<file path="src/rtl/pipeline_elastic_buf.sv">
// Elastic buffer for valid/ready streams: a DEPTH-entry register FIFO.
// in_ready comes from registered occupancy only, so there is no path from out_ready.
module pipeline_elastic_buf #(
    parameter int WIDTH     = 32,
    parameter int DEPTH     = 4,
    parameter int AF_THRESH = DEPTH - 1
) (
    input  logic                       clk,
    input  logic                       rst,
    input  logic                       flush,
    input  logic                       in_valid,
    output logic                       in_ready,
    input  logic [WIDTH-1:0]           data_in,
    output logic                       out_valid,
    input  logic                       out_ready,
    output logic [WIDTH-1:0]           data_out,
    output logic [$clog2(DEPTH+1)-1:0] count,
    output logic                       almost_full
);

    localparam int CW = $clog2(DEPTH + 1);
    localparam int PW = $clog2(DEPTH);
    localparam logic [CW-1:0] FULL_CNT = CW'(DEPTH);
    localparam logic [CW-1:0] AF_CNT   = CW'(AF_THRESH);
    localparam logic [PW-1:0] LAST_PTR = PW'(DEPTH - 1);

    logic [WIDTH-1:0] mem_q [DEPTH];
    logic [PW-1:0]    wr_ptr_q, wr_ptr_d;
    logic [PW-1:0]    rd_ptr_q, rd_ptr_d;
    logic [CW-1:0]    count_q, count_d;
    logic             push, pop;

    assign in_ready    = (count_q != FULL_CNT);
    assign out_valid   = (count_q != '0);
    assign push        = in_valid && in_ready;
    assign pop         = out_valid && out_ready;
    assign data_out    = mem_q[rd_ptr_q];
    assign count       = count_q;
    assign almost_full = (count_q >= AF_CNT);

    // Explicit wrap at DEPTH-1 keeps non-power-of-2 depths correct.
    always_comb begin
        wr_ptr_d = wr_ptr_q;
        rd_ptr_d = rd_ptr_q;
        count_d  = count_q;
        if (flush) begin
            wr_ptr_d = '0;
            rd_ptr_d = '0;
            count_d  = '0;
        end else begin
            if (push) begin
                wr_ptr_d = (wr_ptr_q == LAST_PTR) ? '0 : wr_ptr_q + PW'(1);
            end
            if (pop) begin
                rd_ptr_d = (rd_ptr_q == LAST_PTR) ? '0 : rd_ptr_q + PW'(1);
            end
            if (push && !pop) begin
                count_d = count_q + CW'(1);
            end else if (pop && !push) begin
                count_d = count_q - CW'(1);
            end
        end
    end

    always_ff @(posedge clk or negedge rst) begin
        if (!rst) begin
            wr_ptr_q <= '0;
            rd_ptr_q <= '0;
            count_q  <= '0;
        end else begin
            wr_ptr_q <= wr_ptr_d;
            rd_ptr_q <= rd_ptr_d;
            count_q  <= count_d;
        end
    end

    // A flushed push must not land in storage.
    always_ff @(posedge clk or negedge rst) begin
        if (!rst) begin
            for (int i = 0; i < DEPTH; i++) begin
                mem_q[i] <= '0;
            end
        end else if (push && !flush) begin
            mem_q[wr_ptr_q] <= data_in;
        end
    end

endmodule

</file>
<file path="config.mk">
export PLATFORM = asap7
export DESIGN_NAME = pipeline_elastic_buf
export DESIGN_NICKNAME = d
export VERILOG_FILES = /design/src/rtl/pipeline_elastic_buf.sv
export SDC_FILE = /design/constraint.sdc
export NUM_CORES = 1
export LEC_CHECK = 0
export ABC_AREA = 1
export BUFFER_PORTS_ARGS = -buffer_cell BUFx2_ASAP7_75t_R
export CAP_MARGIN = 20
export CELL_PAD_IN_SITES_DETAIL_PLACEMENT = 2
export CELL_PAD_IN_SITES_GLOBAL_PLACEMENT = 2
export CORE_UTILIZATION = 41
export CORNER = BC
export DETAILED_ROUTE_END_ITERATION = 7
export PLACE_DENSITY_LB_ADDON = 0.1
export SLEW_MARGIN = 20
export SYNTH_ARGS = -nofsm -noshare
export SYNTH_HDL_FRONTEND = slang
export SYNTH_SLANG_ARGS = --single-unit
</file>
<file path="constraint.sdc">
# times in ps, capacitances in fF
create_clock -name clk -period 230 [get_ports clk]
set_input_delay 11.5 -clock clk [delete_from_list [all_inputs] [get_ports clk]]
set_output_delay 11.5 -clock clk [all_outputs]
set_load 0.5 [all_outputs]
</file>
**Word level (Yosys, flattened, before mapping)**

Index checks and enable logic that the tools add are counted.

- Flip-flop bits (word level): 135
- Input bits: 37
- Output and inout bits: 38
- Word-level logic and storage cells: 48

- Add/sub/neg operators: 4
- $lt $le $gt $ge: 4
- Equal/unequal tests: 3
- Multiplexer cells: 15
- Bitwise operators: 2
- Reduce and logical (&&, ||, !) cells: 13

Operator list:

| cell | count |
|---|---|
| $bwmux W128 | 1 |
| $mux W32 | 3 |
| $bmux W32 S2 | 1 |
| $demux W32 S2 | 1 |
| $mux W2 | 6 |
| $mux W3 | 3 |
| $ge A3 B3 Y1 const B | 2 |
| $logic_and A1 B1 Y1 | 6 |
| $not A2 Y3 | 2 |
| $reduce_bool A3 Y1 | 2 |
| $add A2 B1 Y2 const B | 2 |
| $eq A2 B2 Y1 const B | 2 |
| $reduce_bool A2 Y1 | 2 |
| $add A3 B1 Y3 const B | 1 |
| $ge A3 B2 Y1 const B | 1 |
| $logic_not A1 Y1 | 3 |
| $lt A3 B1 Y1 const B | 1 |
| $ne A3 B3 Y1 const B | 1 |
| $sub A3 B1 Y3 const B | 1 |

**Logic depth before layout (Yosys ltp)**

Gate-level depths: netlist (run 1).

- Word-level depth: 7
- Gate-level depth with buffers: 9
- Mapped depth without buffers: 6

**Worst setup path after synthesis (run 1)**

Ideal clock, no wire load.

- Path type: register to register
- From: register count_q[1] (netlist: count[1])
- To: register mem_q[118] (netlist name)
- Library setup time: 15.1 ps
- Data arrival time: 169.2 ps
- Required time: 214.9 ps
- Setup slack: 45.6 ps
- Cell stages (with the launch flop): 9
- Buffers on the path: 2
- Clock period less this slack: 184.4 ps
- Cells stage by stage: DFFASRHQNx1 BUFx4f NAND2x2 OAI21x1 NOR2x1 AND2x2 BUFx2 AO21x1 OAI21x1

- Cells in the longest elaborated chain, start to end: 3

Ends and longest elaborated chain:

| element | RTL line | text |
|---|---|---|
| start: declaration | 30 | `logic [CW-1:0] count_q, count_d;` |
| start signal: assignment | 73 | `count_q <= count_d;` |
| $ne A3 B3 Y1 | 33 | `assign in_ready = (count_q != FULL_CNT);` |
| $logic_and A1 B1 Y1 | 35 | `assign push = in_valid && in_ready;` |
| $logic_and A1 B1 Y1 | 83 | `end else if (push && !flush) begin` |
| end signal: indexed assignment | 84 | `mem_q[wr_ptr_q] <= data_in;` |
| end: declaration | 27 | `logic [WIDTH-1:0] mem_q [DEPTH];` |

Every way passes these cells.
A chain may end at the register's enable or synchronous reset.

**Worst setup path in the final report (run 1)**

- From: register rd_ptr_q[0]
- To: output port data_out[3]

- Cells in the longest elaborated chain, start to end: 4

Ends and longest elaborated chain:

| element | RTL line | text |
|---|---|---|
| start: declaration | 29 | `logic [PW-1:0] rd_ptr_q, rd_ptr_d;` |
| start signal: assignment | 72 | `rd_ptr_q <= rd_ptr_d;` |
| $not A2 Y3 (not written as such) | 37 | `assign data_out = mem_q[rd_ptr_q];` |
| $bmux W32 S2 | 37 |  |
| $mux W32 (not written as such) (2 in a row) | 37 |  |
| end: declaration | 16 | `output logic [WIDTH-1:0] data_out,` |

Every way passes these cells. The select of a mux whose other input is x is not followed.

==> flow_metrics.tcl, run 1 <==
set metrics [dict create \
    drive_gt1_share_pct 32.0 \
    cts_root_buf "BUFx4" \
    outcome "completed" \
    rows 58 \
    finalClockSkew_ps 5.95 \
    critPathSlowestCell "DFFASRHQNx1" \
    fin_setup_tns_ps 0 \
    numCtsBuffers 17 \
    die_w_um 17.9 \
    instances_no_fill 1205 \
    hp-class "primary input to asynchronous set/reset pin" \
    h-tree-depth 4 \
    grt_max_degree 42 \
    cpPeakStageDelay_ps 43 \
    cts_buffer_depth 2 \
    worstPathRequired_ps 219 \
    grt_pass1_vias 8215 \
    cts.clk_slew.worst_paths_ps 13 \
    place_congestion 0.539 \
    dr.pass1.iters 4 \
    wirelength_um 2890 \
    drc 0 \
    cp.arrival_ps 216 \
    crit_chain "BUFx6f > INVx5 > BUFx12f > AO21x1 > AO21x1 > NAND2x1 > BUFx2" \
    port_buffers 74 \
    syn_area_per_cell_um2 0.150 \
    core_area_um2 249 \
    rsz0062_at_grt "true" \
    max-cap-violations 0 \
    vias 8149 \
    cts.sink_count 135 \
    n_antenna_cell 0 \
    power.leakage_uw 0.0692 \
    hold_viol_final 0 \
    end_kind "output port" \
    grt_pass1_wl_um 4390 \
    path_delay_family "buffers and inverters" \
    ios 75 \
    cts_tree "done" \
    die_area_um2 322 \
    start_kind "flop" \
    grt-ovfl-total 0 \
    die_h_um 17.9 \
    p_per_area_mw_per_mm2 30500 \
    min_period_ps 227 \
    ys_seq_area_share_pct 49.2 \
    hpwlAfterDp_um 1650 \
    viasPerCell 6.76 \
    ys_ff_latch 135 \
    final_nets 1113 \
    syn_area_um2 104 \
    r2r_slack_ps 5 \
    crit_buf_inv 4 \
    slew-limit-headroom_pct 60.6 \
    post-route-period-util_pct 98.9 \
    synthDistinctLibCells 23 \
    rr_endpoint "mem_q[121]" \
    synthCells 694 \
    dp.cells 997 \
    grt_usage_pct 10.8 \
    worst_pin_slew_ps 126 \
    ff2ff_path_depth 8 \
    cp_max_fo 17 \
    ir_drop_mv 8.71 \
    drtIter0Drc 126 \
    drv_slew 0 \
    wl_per_cell_um 2.40 \
    antenna_left 0 \
    clock_latency_ps 63 \
    worstSetupPathType "flop to output port" \
    area_delta_synth_final_pct 31.2 \
    rr_startpoint "count[1]" \
    yosys_warnings 1 \
    fmax_ghz 4.40 \
    initial_core_util_pct 41.9 \
    cpMostUsedCell "AO21x1" \
    setup_viol 0 \
]
synth_stat cells:
library cell | instances | share of area [%]
OAI22x1 | 1 | 0.14
OA211x2 | 1 | 0.11
NAND2x1 | 71 | 6.0
AND2x2 | 4 | 0.34
NAND3x1 | 2 | 0.31
BUFx6f | 6 | 0.84
OR4x1 | 2 | 0.20
OAI21x1 | 69 | 7.7
INVx1 | 44 | 1.8
NOR2x1 | 53 | 4.5
AOI21x1 | 67 | 7.5
BUFx4f | 7 | 0.78
NAND2x2 | 2 | 0.28
BUFx2 | 30 | 2.1
OA21x2 | 1 | 0.098
AO21x1 | 164 | 14
BUFx12f | 2 | 0.50
TIEHIx1 | 1 | 0.042
BUFx3 | 9 | 0.76
INVx2 | 1 | 0.056
DFFASRHQNx1 | 135 | 49
NOR2x2 | 20 | 2.8
AND3x1 | 2 | 0.17
timing repair:
action	in CTS	in global routing
setup buffers	2	3
endpoints found under the hold margin	169	0
hold buffers	164	0
setup endpoints to repair	32	37
resized for setup	26	26
pin swaps	6	20
cloned	4	4
layer usage:
| metal | routed length (um) | up-vias | GRT usage (%) | part of all wire (%) |
|---|---|---|---|---|
| M1 | - | 2935 | - | - |
| M2 | 1050 | 4766 | 23.5 | 36 |
| M3 | 1580 | 381 | 24.6 | 55 |
| M4 | 208 | 67 | 2.39 | 7.2 |
| M5 | 59 | 0 | 1.97 | 2.0 |
| M6 | 0 | 0 | 0 | 0 |
| M7 | 0 | - | 0 | 0 |
worst reg2reg max path: stages (launching register included):
cell and delay, ps:
DFFASRHQNx1 49, NAND2x2 10, OAI21x1 21, NOR2x1 16, AND2x2 22, BUFx3 29, AO21x1 42, OAI21x1 6
BUFx2 15
worst max-delay path by stage:
| stage | start | end | depth (start not counted) |
|---|---|---|---|
| detailed placement | count[0] | mem_q[32] | 7 |
| CTS | rd_ptr_q[0] | data_out[11] | 6 |
| finish | rd_ptr_q[0] | data_out[3] | 7 |
| global placement | count[0] | mem_q[32] | 7 |
| floorplan | count[1] | mem_q[118] | 8 |
| global route | rd_ptr_q[0] | data_out[3] | 7 |
power by group:
group | internal (uW) | switching [uW]
logic | 835 | 751
clock network | 466 | 404
registers | 1420 | 285
total | 2720 | 1440
final cells by class:
type                    instances  area (um2)
flip-flops and latches        135        51.2
clock inverters                14        1.21
tie cells                     135        5.90
clock buffers                  18        3.54
fillers                      1726         112
inverters                      45        2.06
well taps                     116        3.38
repair buffers                283        23.5
multi-input cells             459        45.7
logic make-up (layout without fill, tap and decap cells):
family / count (synthesis) / count (layout) / share of synthesized area (%)
AOI/OAI and AO/OA: 303 / 303 / 29.4
and+or+nand+nor: 156 / 156 / 14.5
DFF: 135 / 135 / 49.2
buffers and inverters: 99 / 360 / 6.89
other: 1 / 135 / 0.0420
flip-flops by register name, indices dropped and copies added, names as in the netlist:
signal    count
mem_q       128
count         3
rd_ptr_q      2
wr_ptr_q      2
cell usage in the layout (no fill, tap or decap), types with 4 or more instances in the layout:
| cell type | netlist | final |
|---|---|---|
| AND2x2 | 4 | 4 |
| AO21x1 | 164 | 164 |
| AOI21x1 | 67 | 67 |
| BUFx10 | 0 | 16 |
| BUFx12f | 2 | 6 |
| BUFx2 | 30 | 233 |
| BUFx3 | 9 | 24 |
| BUFx6f | 6 | 15 |
| DFFASRHQNx1 | 135 | 135 |
| INVx1 | 44 | 42 |
| INVx3 | 0 | 6 |
| INVx5 | 0 | 6 |
| NAND2x1 | 71 | 71 |
| NOR2x1 | 53 | 53 |
| NOR2x2 | 20 | 20 |
| OAI21x1 | 69 | 69 |
| TIEHIx1 | 1 | 135 |
metrics by stage:
| stage | cell area, um2 | setup slack [ps] | power (uW) | utilization, % | hold WS, ps |
|---|---|---|---|---|---|
| 3_5_place_dp | 117 | 21.9 | 3090 | 47.1 | 25.0 |
| 3_3_place_gp | 117 | 25.8 | 3050 | 47.1 | 24.3 |
| 5_1_grt | 137 | -2.57 | 4300 | 54.9 | 0.943 |
| 2_1_floorplan | 110 | 45.6 | 2710 | - | -5.40 |
| 6_report | 137 | 2.57 | 4160 | 54.9 | 1.36 |
| 4_1_cts | 135 | -0.760 | 4110 | 54.3 | 0.0658 |
Note: power is estimated with default switching activity, not from simulation.
==> inputs of run 2 (changes only) <==
--- a/config.mk
+++ b/config.mk
@@ -14,6 +14,7 @@
 export CORNER = BC
 export DETAILED_ROUTE_END_ITERATION = 7
 export PLACE_DENSITY_LB_ADDON = 0.1
+export REMOVE_ABC_BUFFERS = 1
 export SLEW_MARGIN = 20
 export SYNTH_ARGS = -nofsm -noshare
 export SYNTH_HDL_FRONTEND = slang
==> flow_metrics.tcl, run 2 (synthesis gave the netlist of run 1 again) <==
set metrics [dict create \
    outcome "completed" \
    drc 0 \
    cts_tree "done" \
    drv_slew 0 \
    hp-class "primary input to asynchronous set/reset pin" \
    initial_core_util_pct 41.9 \
    instances_no_fill 1183 \
    h-tree-depth 4 \
    regMostFlops "mem_q" \
    cts_buffer_depth 2 \
    drtIter0Drc 131 \
    die_area_um2 322 \
    grt_pass1_vias 8122 \
    wl_m2_um 1040 \
    drive_gt1_share_pct 30.6 \
    hold_viol_final 0 \
    viasPerCell 6.75 \
    dr.pass1.iters 4 \
    grt_usage_pct 10.1 \
    largest_register_ffs 128 \
    start_kind "flop" \
    worst_pin_slew_ps 123 \
    fin_setup_tns_ps 0 \
    power.leakage_uw 0.0702 \
    wl_m3_um 1510 \
    finalClockSkew_ps 3.76 \
    layout_commonest_cell "BUFx2" \
    area_delta_synth_final_pct 30.7 \
    ios 75 \
    max-cap-violations 0 \
    min_period_ps 229 \
    mostFrequentLayoutCells "BUFx2, AO21x1, DFFASRHQNx1, TIEHIx1, NAND2x1" \
    slew-limit-headroom_pct 61.6 \
    rows 58 \
    worstPathRequired_ps 219 \
    final_nets 1091 \
    numCtsBuffers 17 \
    ir_drop_mv 8.67 \
    cts.sink_count 135 \
    die_w_um 17.9 \
    whs_ps 1.56 \
    cp_max_fo 9 \
    hpwlAfterDp_um 1590 \
    cts.clk_slew.worst_paths_ps 12 \
    vias 7985 \
    p_per_area_mw_per_mm2 31300 \
    dp.cells 988 \
    core_area_um2 249 \
    grt_max_degree 63 \
    antenna_left 0 \
    cp.arrival_ps 217 \
    grt_pass1_wl_um 4200 \
    worstSetupPathType "flop to output port" \
    end_kind "output port" \
    clock_latency_ps 62 \
    wirelength_um 2760 \
    cts_root_buf "BUFx4" \
    setup_viol 0 \
    place_congestion 0.531 \
    ff2ff_path_depth 8 \
    post-route-period-util_pct 99.4 \
    rsz0062_at_grt "true" \
    fmax_ghz 4.37 \
    port_buffers 74 \
    final_core_util_pct 54.7 \
    wl_per_cell_um 2.33 \
    die_h_um 17.9 \
    n_antenna_cell 0 \
    dr_wl_m4_um 159 \
    grt-ovfl-total 0 \
]
run 2: changes by cell type in the layout (fill, tap and decap cells not counted), moves of 2 or more:
cell    before  now
BUFx2      233  217
BUFx12       1    6
BUFx3       24   19
INVx3        6    2
INVx5        6    2
BUFx24       0    2
run 2: report_power, final:
part	internal (uW)	total (uW)	switching [uW]
Clock	627	1010	383
Sequential	1420	1710	287
Combinational	809	1540	730
run 2: metrics by stage:
stage / total power [uW] / instance area, um2 / setup WS, ps
6_report: 4250 / 136 / 1.36
2_1_floorplan: 2700 / 105 / -238
3_5_place_dp: 3080 / 117 / 27.6
3_3_place_gp: 3040 / 117 / 31.3
4_1_cts: 4160 / 133 / -0.542
5_1_grt: 4390 / 136 / -5.73
run 2: routing by layer:
metal / vias up / part of all wire, % / global-route usage, %
M1: 2891 / - / -
M2: 4692 / 38 / 21.9
M3: 347 / 55 / 22.9
M4: 55 / 5.8 / 1.83
M5: 0 / 1.9 / 2.24
M6: 0 / 0 / 0
M7: - / 0 / 0
run 2: final cells by class:
| cell class | count | area [um2] |
|---|---|---|
| clock inverters | 7 | 0.627 |
| tie cells | 135 | 5.90 |
| repair buffers | 261 | 22.2 |
| clock buffers | 25 | 5.02 |
| flip-flops and latches | 135 | 51.2 |
| well taps | 116 | 3.38 |
| fillers | 1710 | 113 |
| inverters | 45 | 2.01 |
| multi-input cells | 459 | 45.7 |
run 2: final timing paths:
path / from / end / slack, ps
worst max-delay path: rd_ptr_q[0] / data_out[21] / 1
worst min-delay path: rst / wr_ptr_q[1] / 2
worst max register to register: count[0] / mem_q[4] / 10
worst min register to register: mem_q[35] / mem_q[35] / 38
max in group asynchronous: rst / mem_q[12] / 187
min in group clk: out_ready / rd_ptr_q[1] / 2
run 2: critical path, stage by stage (launching register included):
cell	delay, ps
DFFASRHQNx1	51
BUFx3	25
BUFx6f	18
AO21x1	18
AO21x1	18
NAND2x1	10
BUFx2	13
run 2: what timing repair did:
| item | CTS | global route |
|---|---|---|
| cloned | 0 | 7 |
| setup buffers | 0 | 8 |
| hold buffers | 148 | 0 |
| endpoints found under the setup margin | 30 | 32 |
| hold endpoints to repair | 270 | 0 |
| pin swaps | 0 | 10 |
| resized for setup | 10 | 32 |
==> inputs of run 3 (changes only) <==
--- a/config.mk
+++ b/config.mk
@@ -5,7 +5,6 @@
 export SDC_FILE = /design/constraint.sdc
 export NUM_CORES = 1
 export LEC_CHECK = 0
-export ABC_AREA = 1
 export BUFFER_PORTS_ARGS = -buffer_cell BUFx2_ASAP7_75t_R
 export CAP_MARGIN = 20
 export CELL_PAD_IN_SITES_DETAIL_PLACEMENT = 2
==> flow_metrics.tcl, run 3 <==
set metrics [dict create \
    p_per_area_mw_per_mm2 26900 \
    drive_gt1_share_pct 39.3 \
    synth_common_cells "DFFASRHQNx1, INVx1, AO21x1, NAND2x1, OA21x2" \
    setup_ws_ps -7.20 \
    layout_commonest_cell "BUFx2" \
    numCtsBuffers 17 \
    vias 8552 \
    end_kind "output port" \
    start_kind "flop" \
    post-place-ws_ps 34.7 \
    cp.arrival_ps 226 \
    clock_latency_ps 65 \
    max-cap-violations 0 \
    hpwlAfterDp_um 1690 \
    port_buffers 74 \
    hp-class "primary input to flop" \
    drtIter0Drc 151 \
    violations "setup timing" \
    rsz0062_at_grt "true" \
    ir_drop_mv 8.23 \
    synth-main-ff-cell "DFFASRHQNx1" \
    wl_per_cell_um 2.49 \
    ios 75 \
    area_delta_synth_final_pct 30.6 \
    post-route-period-util_pct 103 \
    synth_top_area_cell "DFFASRHQNx1" \
    wirelength_um 3110 \
    antenna_left 0 \
    rows 59 \
    worstSetupPathType "flop to output port" \
    h-tree-depth 4 \
    drv_slew 0 \
    slew-limit-headroom_pct 60.4 \
    synthCells 755 \
    cp_max_fo 6 \
    n_antenna_cell 0 \
    cts.sink_count 135 \
    dr.pass1.iters 4 \
    cpPeakStageDelay_ps 47 \
    syn_area_per_cell_um2 0.140 \
    synth_top_area_share_pct 48.5 \
    crit_chain "BUFx6f > BUFx12f > BUFx16f > OA211x2 > AO21x1 > BUFx3" \
    power.leakage_uw 0.0706 \
    grt_pass1_vias 8600 \
    yosys_warnings 1 \
    die_h_um 18.0 \
    grt_max_degree 68 \
    synthMostInstantiatedCell "DFFASRHQNx1" \
    final_nets 1155 \
    grt_usage_pct 11.6 \
    synthDistinctLibCells 28 \
    yosys-top-cells-area "DFFASRHQNx1, AO21x1, OA21x2, NAND2x1, INVx1" \
    fin_area_um2 138 \
    grt_pass1_wl_um 4710 \
    die_area_um2 325 \
    ys_seq_area_share_pct 48.5 \
    mostFrequentLayoutCells "BUFx2, DFFASRHQNx1, TIEHIx1" \
    core_area_um2 255 \
    async_flop_share_pct 100 \
    largest_register_ffs 128 \
    cts_root_buf "BUFx4" \
    min_period_ps 237 \
    regMostFlops "mem_q" \
    cts_tree "done" \
    setup_viol 23 \
    postPlaceCellArea_um2 117 \
    viasPerCell 6.85 \
    initial_core_util_pct 41.4 \
    worst_pin_slew_ps 127 \
    final_core_util_pct 54.1 \
    worstPathRequired_ps 219 \
    outcome "finished with violations" \
    drc 0 \
    cts.clk_slew.worst_paths_ps 12 \
    syn_area_um2 105 \
    critPathSlowestCell "DFFASRHQNx1" \
    grt-ovfl-total 0 \
    ys_ff_latch 135 \
    hold_viol_final 0 \
    place_congestion 0.531 \
    fmax_ghz 4.22 \
    die_w_um 18.0 \
    finalClockSkew_ps 5.72 \
    cts_buffer_depth 2 \
]
-- run 3: changes by cell type in the layout (fill, tap and decap cells not counted), sizes merged, moves of 34 or more --
cell,delta
OAI21,-65
OA21,+64
INV,+63
NOR2,-40
OR3,+37
OA211,+34
-- run 3: report_power, final --
part | switching [uW] | leakage (uW) | internal, uW
combinational | 555 | 0.0500 | 788
sequential | 208 | 0.0158 | 1220
clock | 408 | 0.00472 | 531
total | 1170 | 0.0706 | 2540
-- run 3: final cells by class --
cell class                      instances  area, um2
Inverter                              104       4.56
Clock buffer                           20       4.07
Fill cell                            1803        117
Tap cell                              118       3.44
Tie cell                              135       5.90
Clock inverter                         12       1.30
Sequential cell                       135       51.2
Timing Repair Buffer                  271       23.5
Multi-Input combinational cell        454       43.8
-- run 3: critical path, delay by kind of cell (launching register included) --
family | cells | cell delay, ps
AOI/OAI and AO/OA | 2 | 41
buffers and inverters | 4 | 68
DFF | 1 | 47
-- run 3: logic make-up (layout without fill, tap and decap cells) --
family | count (synthesis) | after routing | synth area share (%)
AOI/OAI and AO/OA | 269 | 269 | 25.6
xor gates and xnor gates | 3 | 3 | 0.456
buffers and inverters | 165 | 407 | 9.90
DFF | 135 | 135 | 48.5
other | 1 | 135 | 0.0415
and+or+nand+nor | 182 | 182 | 15.4
-- run 3: path summary, 6_finish.rpt --
kind                              from            to  slack, ps  depth (start not counted)
max in group asynchronous          rst     mem_q[83]        137                          7
min reg2reg                  mem_q[65]     mem_q[65]         50                          2
max reg2reg                   count[2]    mem_q[109]         24                          4
max                        rd_ptr_q[0]  data_out[30]         -7                          6
min in group asynchronous          rst     mem_q[33]         11                          6
min                        data_in[23]     mem_q[23]          2                          5
-- run 3: stage by stage --
stage	instances	TNS (ps)	hold slack [ps]	total power, uW
3_3_place_gp	1045	0	15.4	2560
3_5_place_dp	1045	0	15.1	2600
5_1_grt	1249	-338	0.0774	3820
6_report	1249	-123	2.23	3710
2_1_floorplan	828	-8138	-5.40	2380
4_1_cts	1244	-21.9	0.0107	3680
-- run 3: what timing repair did --
item,CTS,global route
setup buffers,6,0
endpoints found under the hold margin,270,1
gates resized for setup,13,9
gates cloned,7,4
hold buffers,154,1
setup endpoints to repair,30,32
pin swaps,5,0
-- run 3: layer usage --
layer	wire, um	track usage (%)
M2	1130	25.1
M3	1690	26.2
M4	231	2.60
M5	59	2.00
M6	0	0
M7	0	0
